## config.mk

```make
export PLATFORM = asap7
export DESIGN_NAME = right_shifter_seq_flat
export DESIGN_NICKNAME = d
export VERILOG_FILES = /design/src/rtl/right_shifter_seq_if.sv /design/src/rtl/right_shifter_seq.sv /design/src/flat_wrapper.sv
export SDC_FILE = /design/constraint.sdc
export NUM_CORES = 1
export LEC_CHECK = 0
export ABC_AREA = 1
export BUFFER_PORTS_ARGS = -buffer_cell BUFx2_ASAP7_75t_R
export CORE_UTILIZATION = 51
export CORNER = TC
export DETAILED_ROUTE_END_ITERATION = 10
export GPL_ROUTABILITY_DRIVEN = 0
export PLACE_DENSITY = 0.77
export SYNTH_ARGS = -nofsm -noshare
export SYNTH_HDL_FRONTEND = slang
export SYNTH_SLANG_ARGS = --single-unit
```

## constraint.sdc

```tcl
# times in ps, capacitances in fF
create_clock -name i_clock -period 342 [get_ports i_clock]
set_clock_uncertainty 10 [all_clocks]
set_input_delay 17.1 -clock i_clock [delete_from_list [all_inputs] [get_ports i_clock]]
set_output_delay 17.1 -clock i_clock [all_outputs]
set_load 10 [all_outputs]
```

## src/rtl/right_shifter_seq_if.sv

```systemverilog
// Request/response bundle for the iterative 64-bit right shifter.
// The sequencer drives the request side; the shifter answers with status and result.
interface right_shifter_seq_if;
  logic        start;
  logic [63:0] a;
  logic [5:0]  shamt;
  logic        arith;
  logic        ready;
  logic        busy;
  logic        done;
  logic [63:0] result;

  modport master (
    output start, a, shamt, arith,
    input  ready, busy, done, result
  );

  modport slave (
    input  start, a, shamt, arith,
    output ready, busy, done, result
  );
endinterface

```

## src/rtl/right_shifter_seq.sv

```systemverilog
// Iterative 64-bit logical/arithmetic right shifter built from two fixed stages
// (8 and 1 positions per step); start/done handshake, one operation at a time.
//
// state   | meaning
// IDLE    | waiting for start; ready=1
// SHIFT   | one 8- or 1-position step per cycle; busy=1
// DONE    | result valid, done pulse; ready=1, may accept back-to-back
module right_shifter_seq (
  input  logic                 i_clock,
  input  logic                 i_reset,
  right_shifter_seq_if.slave   s_bus
);

  typedef enum logic [1:0] {
    S_IDLE  = 2'd0,
    S_SHIFT = 2'd1,
    S_DONE  = 2'd2
  } state_t;

  state_t      r_state;
  logic [63:0] r_acc;
  logic [5:0]  r_rem;
  logic        r_fill;

  state_t      w_state_nxt;
  logic [63:0] w_acc_nxt;
  logic [5:0]  w_rem_nxt;
  logic        w_fill_nxt;

  always_ff @(posedge i_clock) begin
    if (i_reset) begin
      r_state <= S_IDLE;
      r_acc   <= '0;
      r_rem   <= '0;
      r_fill  <= 1'b0;
    end else begin
      r_state <= w_state_nxt;
      r_acc   <= w_acc_nxt;
      r_rem   <= w_rem_nxt;
      r_fill  <= w_fill_nxt;
    end
  end

  always_comb begin
    w_state_nxt = r_state;
    w_acc_nxt   = r_acc;
    w_rem_nxt   = r_rem;
    w_fill_nxt  = r_fill;

    case (r_state)
      S_IDLE, S_DONE: begin
        if (s_bus.start) begin
          w_acc_nxt   = s_bus.a;
          w_rem_nxt   = s_bus.shamt;
          w_fill_nxt  = s_bus.arith & s_bus.a[63];
          w_state_nxt = (s_bus.shamt == 6'd0) ? S_DONE : S_SHIFT;
        end else begin
          w_state_nxt = S_IDLE;
        end
      end

      S_SHIFT: begin
        // Coarse steps first, then single-bit steps for the low three bits.
        if (r_rem >= 6'd8) begin
          w_acc_nxt = {{8{r_fill}}, r_acc[63:8]};
          w_rem_nxt = r_rem - 6'd8;
        end else begin
          w_acc_nxt = {r_fill, r_acc[63:1]};
          w_rem_nxt = r_rem - 6'd1;
        end
        w_state_nxt = (w_rem_nxt == 6'd0) ? S_DONE : S_SHIFT;
      end

      default: begin
        w_state_nxt = S_IDLE;
      end
    endcase
  end

  assign s_bus.ready  = (r_state == S_IDLE) || (r_state == S_DONE);
  assign s_bus.busy   = (r_state == S_SHIFT);
  assign s_bus.done   = (r_state == S_DONE);
  assign s_bus.result = r_acc;

endmodule

```

## src/flat_wrapper.sv

```systemverilog
// flat-port wrapper written by rule: the top's interface ports become plain ports
module right_shifter_seq_flat 
  (i_clock, i_reset, s_bus_start, s_bus_a, s_bus_shamt, s_bus_arith, s_bus_ready, s_bus_busy, s_bus_done, s_bus_result);
  right_shifter_seq_if s_bus_i ();
  input  logic i_clock;
  input  logic i_reset;
  input wire logic [$bits(s_bus_i.start)-1:0] s_bus_start;
  input wire logic [$bits(s_bus_i.a)-1:0] s_bus_a;
  input wire logic [$bits(s_bus_i.shamt)-1:0] s_bus_shamt;
  input wire logic [$bits(s_bus_i.arith)-1:0] s_bus_arith;
  output wire logic [$bits(s_bus_i.ready)-1:0] s_bus_ready;
  output wire logic [$bits(s_bus_i.busy)-1:0] s_bus_busy;
  output wire logic [$bits(s_bus_i.done)-1:0] s_bus_done;
  output wire logic [$bits(s_bus_i.result)-1:0] s_bus_result;
  assign s_bus_i.start = s_bus_start;
  assign s_bus_i.a = s_bus_a;
  assign s_bus_i.shamt = s_bus_shamt;
  assign s_bus_i.arith = s_bus_arith;
  assign s_bus_ready = s_bus_i.ready;
  assign s_bus_busy = s_bus_i.busy;
  assign s_bus_done = s_bus_i.done;
  assign s_bus_result = s_bus_i.result;
  right_shifter_seq u_core (.i_clock(i_clock), .i_reset(i_reset), .s_bus(s_bus_i));
endmodule
```

==> results of run 1 <==
==> path summary, 6_finish.rpt <==
kind / start / end / slack, ps / cells past startpoint
setup reg to reg: u_core.r_state[0] / u_core.s_bus.result[60] / 29 / 6
hold / removal: s_bus_a[54] / u_core.s_bus.result[54] / 2 / 4
setup / recovery: u_core.r_state[0] / s_bus_busy / 17 / 3
hold reg to reg: u_core.r_fill / u_core.r_fill / 69 / 2
==> per-stage QoR <==
step	hold slack [ps]	total power, uW
after floorplan	15.8	775
after global placement	36.5	844
after detailed placement	36.8	848
after CTS	0.0311	1060
after global routing	-0.477	1100
final	1.65	1070
==> cells in the mapped netlist (all sizes together) <==
master	number
AND2	3
AO21	76
AOI21	15
AOI22	3
BUF	50
DFFHQN	73
INV	79
NAND2	15
NAND3	3
NOR2	14
OA21	229
OA211	1
OAI21	11
OR2	1
OR3	3
OR4	1
XNOR2	1
XOR2	2
==> cells by family (layout without fill, tap and decap cells) <==
family | after synthesis | after routing | share of synthesized area, %
and+or+nand+nor | 40 | 40 | 6.19
xor gates and xnor gates | 3 | 3 | 0.717
AOI/OAI and AO/OA | 335 | 335 | 50.1
buffers and inverters | 129 | 401 | 11.3
DFF | 73 | 73 | 31.7
==> flip-flops by register name (all words and copies together), names as in the netlist <==
signal	cells
u_core.r_rem	6
u_core.r_state	2
u_core.s_bus.result	64
u_core.r_fill	1
==> layer usage <==
layer / up-vias / track usage, % / wire length [um]
M7: - / 0 / 0
M1: 2494 / - / -
M3: 516 / 24.5 / 893
M4: 102 / 3.16 / 204
M2: 3383 / 25.3 / 595
M5: 0 / 4.71 / 98
M6: 0 / 0 / 0
==> cell type report <==
class,count,area (sq um)
timing repair buffer,306,22.9
inverter,79,3.53
tap,84,2.45
fill,644,38.8
sequential,73,21.3
multi-input combinational,378,38.2
clock buffer,16,1.95
==> power groups by stage <==
stage	Combinational, uW	Sequential, uW	Clock, uW
2_1_floorplan	446	330	0
3_3_place_gp	513	332	0
3_5_place_dp	516	332	0
4_1_cts	543	322	195
5_1_grt	571	323	202
6_report	552	322	195
==> critical path: stages (launching register included) <==
cell and delay (ps):
DFFHQNx1 79, NOR2x2 46, BUFx3 49, BUFx2 51
==> timing repair <==
item	in CTS	in global routing
resized for setup	0	0
endpoints found under the hold margin	73	31
hold buffers	120	31
==> metrics.txt, run 1 <==
status complete, no violations; RSZ-0062 raised after global routing false; largest net degree at the start of global routing 71; worst endpoint required time roughly 310 ps; io pins ~140; row cnt 42; Flop pwr share between 30% and 40%; # nets final a little over 900; Internal Pwr Total 634 uW; Die ar. about 180 sq um; dpl cell area 77.4 sq um; crit path time final 325 ps; Residual DRC 0; Max Cap Viol 0; fin worst setup slack about 17 ps; share of cells above drive strength 1 approximately 67%; Max Fclk roughly 3100 MHz; CP max FO 27; Syn Nets between 600 and 700; via count around 6500; Synth top area share a little over a third; Initial DRT Pass Iterations 4; final setup violation count 0; Clock Latency Late Sink between 60 and 70 ps; Die X 13.5 um; fin area approximately 90 sq um; area growth from synthesis to layout 34.7%; P_leak ~0.083 uW; Critical Path Source Type flip-flop; drt via density between 6 and 7; commonest non-fill, non-tap cell in the layout BUFx2; period utilization 95.0%; Rel. slew slack between 60% and 70%; Pwr per Cell Area 11800 nW/um^2; Post-CTS Setup Bufs 0; Switch Pwr ~430 uW; combinational share of power slightly above 50%; drt first-iter violations roughly 110; Synth Cell Area roughly 67 sq um; Worst VDD drop roughly 0.0044 V; max-slew violations 0; maximum root-to-sink buffer count 2; Arrival @ worst endpoint 298 ps; share of the yosys chip area belonging to registers a little under a third; Initial Util 51.9%; first-pass GRT wire length 2770 um; Place WS approximately 53 ps; Port-buffer cells 140; core area between 100 and 150 sq um; mean area per synthesized cell ~0.12 sq um; dpl hpwl about 1100 um; H-tree Lvls 3; Detail Route Antenna Nets 0; Netlist cell types 25; WS Path Type flip-flop to primary output; worst hold-check path type primary input to flip-flop; Sum Neg Setup Slack 0 ps; fin util between 60% and 70%; critical path endpoint category primary output; Root Buffer BUFx4; Post-Place Cells slightly below 800; number of global-route vias before repair around 6000; area leader, netlist OA21x2; Clock Power Share 18.2%; gr usage total 11.9%; Synth Warn # 1; commonest cells after routing, fill and taps aside 294 x BUFx2, 229 x OA21x2, 76 x AO21x1; final cell count without fillers between 900 and 1000; final wirelength roughly 1800 um; ranking of synthesized cells by area OA21x2 35%, DFFHQNx1 32%, AO21x1 9.9%, INVx1 5.0%, BUFx2 4.2%; sw frac around two fifths; Routed WL per cell around 1.9 um; Final Hold Vio Count 0; chip height 13.5 um; GRT overflow 0; number of synthesized register bits 73; cts bufs inserted 9; clock tree from TritonCTS done; Ant. Diodes 0; Syn Inst Count slightly below 600; clock-pin slew on the worst setup and hold paths between 20 and 25 ps; Worst-Margin Slew 116 ps; clock sink count 73
No activity file was read; power rests on OpenSTA's default activity.
==> run 2, diff against run 1 <==
--- a/config.mk
+++ b/config.mk
@@ -9,9 +9,10 @@
 export BUFFER_PORTS_ARGS = -buffer_cell BUFx2_ASAP7_75t_R
 export CORE_UTILIZATION = 51
 export CORNER = TC
+export CTS_BUF_LIST = BUFx8_ASAP7_75t_R
 export DETAILED_ROUTE_END_ITERATION = 10
 export GPL_ROUTABILITY_DRIVEN = 0
-export PLACE_DENSITY = 0.77
+export PLACE_DENSITY_LB_ADDON = 0.1
 export SYNTH_ARGS = -nofsm -noshare
 export SYNTH_HDL_FRONTEND = slang
 export SYNTH_SLANG_ARGS = --single-unit
==> metrics.txt, run 2 (synthesized netlist as in run 1, its figures left out) <==
cell family with most CP delay compound AO/OA/AOI/OAI gates; Initial Util 51.9% (unchanged); number of global-route vias before repair 5617 (-6.7%); final wirelength 1690 um (-5.9%); Detail Route Antenna Nets 0 (unchanged); critical path endpoint category flip-flop; row cnt 42 (unchanged); Hold EP u_core.r_state[0]; Clock Latency Late Sink 54 ps (-11 ps); Post-Place Cells 766 (-0.39%); commonest cells after routing, fill and taps aside 229 x OA21x2, 222 x BUFx2, 79 x INVx1; gr usage total 11.3% (-0.57 points); via count 6080 (-6.4%); crit path from u_core.r_rem[3]; Pwr per Cell Area 12300 nW/um^2 (+4.3%); hold_sp s_bus_shamt[5]; clock sink count 73 (unchanged); maximum root-to-sink buffer count 2 (unchanged); status complete, no violations; Worst-Margin Slew 125 ps (+8.74 ps); Residual DRC 0 (unchanged); r2r worst-path depth 6 (unchanged); Crit path largest cell delay 86 ps (+7 ps); WS Path Type flip-flop to flip-flop; Critical path buffers and inverters 2 (unchanged); dpl hpwl 1140 um (+0.55%); io pins 141 (unchanged); Arrival @ worst endpoint 345 ps (+47 ps); final cell count without fillers 863 (-7.8%); Root Buffer BUFx8; final setup violation count 0 (unchanged); chip height 13.5 um (unchanged); Rel. slew slack 61.0% (-2.7 points); area growth from synthesis to layout 26.6%; # nets final 849 (-7.8%); Max Fclk 3200 MHz (+3.9%); cell-by-cell trace of the critical path NAND3x2, BUFx6f, AO21x1, OAI21x1, AOI21x1, BUFx2; Ant. Diodes 0 (unchanged); GRT overflow 0 (unchanged); period utilization 91.4% (-3.6 points); Final Hold Vio Count 0 (unchanged); r2r setup slk 29 ps (about the same); Routed WL per cell 1.95 um (+2.1%); commonest non-fill, non-tap cell in the layout OA21x2; worst endpoint required time 374 ps (+59 ps); worst hold-check path type primary input to flip-flop; Worst VDD drop 0.00468 V (+7.4%); CP max FO 32 (+19%); crit path time final 313 ps (-12.2 ps); Die ar. 181 sq um (unchanged); RSZ-0062 raised after global routing false; Port-buffer cells 140 (unchanged); clock tree from TritonCTS done; drt via density 7.05 (+1.5%); Die X 13.5 um (unchanged); fin util 65.7% (-4.2 points); Critical Path Source Type flip-flop; H-tree Lvls 3 (unchanged); share of cells above drive strength 1 63.2% (-3.7 points); Initial DRT Pass Iterations 3 (-1); drt first-iter violations 151 (+41%); largest net degree at the start of global routing 61 (-14%); P_leak 0.0780 uW (-6.6%); max reg flops 64 (unchanged); Worst R2R Start u_core.r_rem[3]; Worst Hold Depth 4 (unchanged); Sum Neg Setup Slack 0 ps (unchanged); flip-flop and latch area 21.3 sq um (unchanged); CP max-delay cell DFFHQNx1; area of the multi-input gates 38.2 sq um (unchanged); cts bufs inserted 9 (unchanged); Layout fillers 734 (+14%); max-slew violations 0 (unchanged); clock-pin slew on the worst setup and hold paths 16 ps (-8 ps); core area 129 sq um (unchanged); Max Cap Viol 0 (unchanged); reg-to-reg endpoint u_core.s_bus.result[59]; first-pass GRT wire length 2630 um (-5.0%)
[run 2: per-stage QoR]
step	setup WS [ps]	hold WS (ps)	instance area, sq um	power (uW)
6_report	29.4	5.91	84.9	1050
5_1_grt	17.4	4.22	84.9	1080
4_1_cts	29.3	3.36	84.9	1050
3_5_place_dp	44.2	36.9	77.0	846
3_3_place_gp	51.9	36.5	77.0	842
2_1_floorplan	34.7	15.8	67.1	775
[run 2: how the worst max path moves through the flow]
stage	to	slack, ps	cells after the start
6_report	u_core.s_bus.result[59]	29	6
5_1_grt	u_core.s_bus.result[56]	17	6
4_1_cts	u_core.s_bus.result[59]	29	6
3_5_place_dp	u_core.s_bus.result[24]	44	5
3_3_place_gp	u_core.s_bus.result[7]	52	5
2_1_floorplan	u_core.s_bus.result[56]	35	6
[run 2: repair_timing]
item	CTS	global route
gates resized for setup	0	0
hold endpoints to repair	69	0
hold buffers	82	0
setup buffers	0	0
[run 2: layout make-up]
type	count	area share (%)
flip-flops and latches	73	25.1
well taps	84	2.88
clock buffers	10	2.06
clock inverters	5	0.257
inverters	79	4.15
repair buffers	234	20.6
multi-input cells	378	45.0
[run 2: metal layers]
layer / GRT usage (%) / up-vias / wire length [um]
M3: 22.9 / 414 / 819
M1: - / 2349 / -
M7: 0 / - / 0
M4: 3.11 / 90 / 170
M6: 0 / 0 / 0
M5: 4.04 / 0 / 75
M2: 24.9 / 3227 / 619
[run 2: power by group]
part	switching [uW]	internal [uW]
Clock	89.2	102
Sequential	16.9	307
Combinational	321	211
Total	428	620
[run 2: tightest hold or removal path: stages]
cell and delay, ps:
BUFx2 16, OR2x2 24, OAI21x1 14, AOI21x1 10
==> run 3, diff against run 2 <==
--- a/config.mk
+++ b/config.mk
@@ -5,7 +5,6 @@
 export SDC_FILE = /design/constraint.sdc
 export NUM_CORES = 1
 export LEC_CHECK = 0
-export ABC_AREA = 1
 export BUFFER_PORTS_ARGS = -buffer_cell BUFx2_ASAP7_75t_R
 export CORE_UTILIZATION = 51
 export CORNER = TC
==> metrics.txt, run 3 <==
status complete, no violations; worst endpoint required time 315 ps (-59 ps); Synth top area share 33.4% (-1.4 points); # nets final 797 (-6.1%); combinational share of power 47.9% (-2.9 points); Die X 13.2 um (-2.2%); Top Metal Used M5; commonest non-fill, non-tap cell in the layout BUFx2; Worst-Margin Slew 114 ps (-10.8 ps); cts bufs inserted 9 (unchanged); post-cts sizing count 0 (unchanged); wire length on M3 730 um (-11%); Layout fillers 658 (-10%); drt via density 6.80 (-3.5%); Final Hold Vio Count 0 (unchanged); flip-flop and latch area 21.3 sq um (unchanged); max reg flops 64 (unchanged); GRT overflow 0 (unchanged); WS Path Type flip-flop to primary output; Max Cap Viol 0 (unchanged); Max Fclk 3360 MHz (+5.2%); chip height 13.2 um (-2.2%); area of the multi-input gates 34.3 sq um (-10%); Synth Cell Area 63.7 sq um (-5.0%); Top FF cell, synth DFFHQNx1; Syn Nets 614 (-6.1%); Post-CTS Setup Bufs 0 (unchanged); Synth Warn # 1 (unchanged); period utilization 86.9% (-4.5 points); row cnt 41 (-2.4%); Pwr per Cell Area 13000 nW/um^2 (+5.4%); routed length on M4 137 um (-19%); via count 5506 (-9.4%); Routed WL per cell 1.90 um (-2.8%); Detail Route Antenna Nets 0 (unchanged); core area 123 sq um (-4.7%); H-tree Lvls 3 (unchanged); Post-synth top cells 93 x INVx1, 73 x DFFHQNx1, 71 x NAND2x1, 59 x AO21x1; share of the yosys chip area belonging to registers 33.4% (+1.7 points); clock tree from TritonCTS done; Synth async-reset ratio 0% (unchanged); Syn Inst Count 540 (-6.9%); Clock Latency Late Sink 54 ps (about the same); Residual DRC 0 (unchanged); area leader, netlist DFFHQNx1; Arrival @ worst endpoint 270 ps (-75 ps); Power Total 1040 uW (-0.45%); Root Buffer BUFx8; Initial DRT Pass Iterations 4 (+1); critical path endpoint category primary output; crit path time final 297 ps (-15.3 ps); sw frac 41.6% (+0.81 points); Switch Pwr 434 uW (+1.5%); Worst VDD drop 0.00671 V (+43%); share of cells above drive strength 1 48.5% (-15 points); Netlist cell types 31 (+24%); Clock Power Share 18.6% (+0.4 points); ranking of synthesized cells by area DFFHQNx1 33%, NAND2x1 9.7%, OA211x2 8.6%, AO21x1 8.1%, OA21x2 7.5%; Ant. Diodes 0 (unchanged); clock-pin slew on the worst setup and hold paths 16 ps (about the same); mean area per synthesized cell 0.118 sq um (+2.0%); clock sink count 73 (unchanged); number of synthesized register bits 73 (unchanged); dpl hpwl 1060 um (-7.3%); maximum root-to-sink buffer count 2 (unchanged); first-pass GRT wire length 2470 um (-6.2%); Die ar. 174 sq um (-4.3%); Critical Path Source Type flip-flop; final wirelength 1540 um (-8.7%); commonest cells after routing, fill and taps aside 202 x BUFx2, 96 x INVx1, 73 x DFFHQNx1; Internal Pwr Total 609 uW (-1.8%); largest net degree at the start of global routing 65 (+6.6%); Port-buffer cells 140 (unchanged); final hold slack 1.79 ps (-4.12 ps); gr usage total 10.8% (-0.52 points); most common cell in the netlist INVx1; Rel. slew slack 64.4% (+3.4 points); worst hold-check path type primary input to flip-flop; Flop pwr share 33.5% (+2.6 points); dpl cell area 73.7 sq um (-4.3%); Initial Util 51.7% (-0.19 points); max-slew violations 0 (unchanged); final setup violation count 0 (unchanged); P_leak 0.0651 uW (-17%); CP max FO 21 (-34%); Sum Neg Setup Slack 0 ps (unchanged); fin util 65.2% (-0.57 points); drt first-iter violations 187 (+24%); area growth from synthesis to layout 25.9%; number of global-route vias before repair 5246 (-6.6%); io pins 141 (unchanged); RSZ-0062 raised after global routing false; WL M2 588 um (-5.0%); fin area 80.2 sq um (-5.5%)
[run 3: cell types whose count changed in the layout (fill, tap and decap cells not counted), sizes merged, moves of 17 or more]
cell,previous run,this run
OA21,229,47
NAND2,15,72
OA211,1,47
AO221,0,24
AND2,3,25
BUF,244,225
AO21,76,59
[run 3: critical path, stage by stage, from the launching register on]
cell,delay (ps)
DFFHQNx1,60
INVx1,25
NAND2x1,17
INVx2,46
BUFx2,57
[run 3: timing repair]
item	in CTS	in global routing
setup endpoints to repair	0	0
hold buffers	61	1
endpoints found under the hold margin	60	1
[run 3: power by group through the flow]
stage	sequential (uW)	combinational [uW]	clock [uW]
after detailed placement	357	486	0
after CTS	350	499	195
final	349	499	194
after floorplan	352	426	0
after global routing	352	518	203
after global placement	357	484	0
[run 3: routing by layer]
| metal | track usage (%) | vias to the layer above |
|---|---|---|
| M5 | 5.08 | 0 |
| M7 | 0 | - |
| M2 | 23.1 | 2891 |
| M3 | 21.4 | 332 |
| M1 | - | 2193 |
| M4 | 3.30 | 90 |
| M6 | 0 | 0 |
[run 3: cell type report]
class	instances	share of cell area (%)
inverter	94	5.14
sequential	73	26.5
tap	82	2.98
clock inverter	6	0.400
clock buffer	10	2.18
multi-input combinational	330	42.7
timing repair buffer	215	20.1
[run 3: cells by family (layout without fill, tap and decap cells)]
family,Yosys count,after routing,synth area share (%)
AO/OA/AOI/OAI,218,218,37.4
XOR/XNOR,2,2,0.503
buffers and inverters,137,325,12.8
flip-flops,73,73,33.4
AND/OR/NAND/NOR,110,110,15.9
[run 3: per-stage QoR]
stage / instances / setup slack (ps)
6_report: 810 / 44.8
5_1_grt: 810 / 33.3
4_1_cts: 809 / 44.6
3_5_place_dp: 732 / 64.7
3_3_place_gp: 732 / 70.6
2_1_floorplan: 540 / 35.2
[run 3: final timing paths]
path	from	to	slack, ps	cells past startpoint
worst max-delay path	u_core.r_state[0]	s_bus_busy	45	4
worst min-delay path	s_bus_a[53]	u_core.s_bus.result[53]	2	3
worst max register to register	u_core.r_rem[5]	u_core.s_bus.result[59]	59	4
worst min register to register	u_core.r_fill	u_core.s_bus.result[63]	52	1
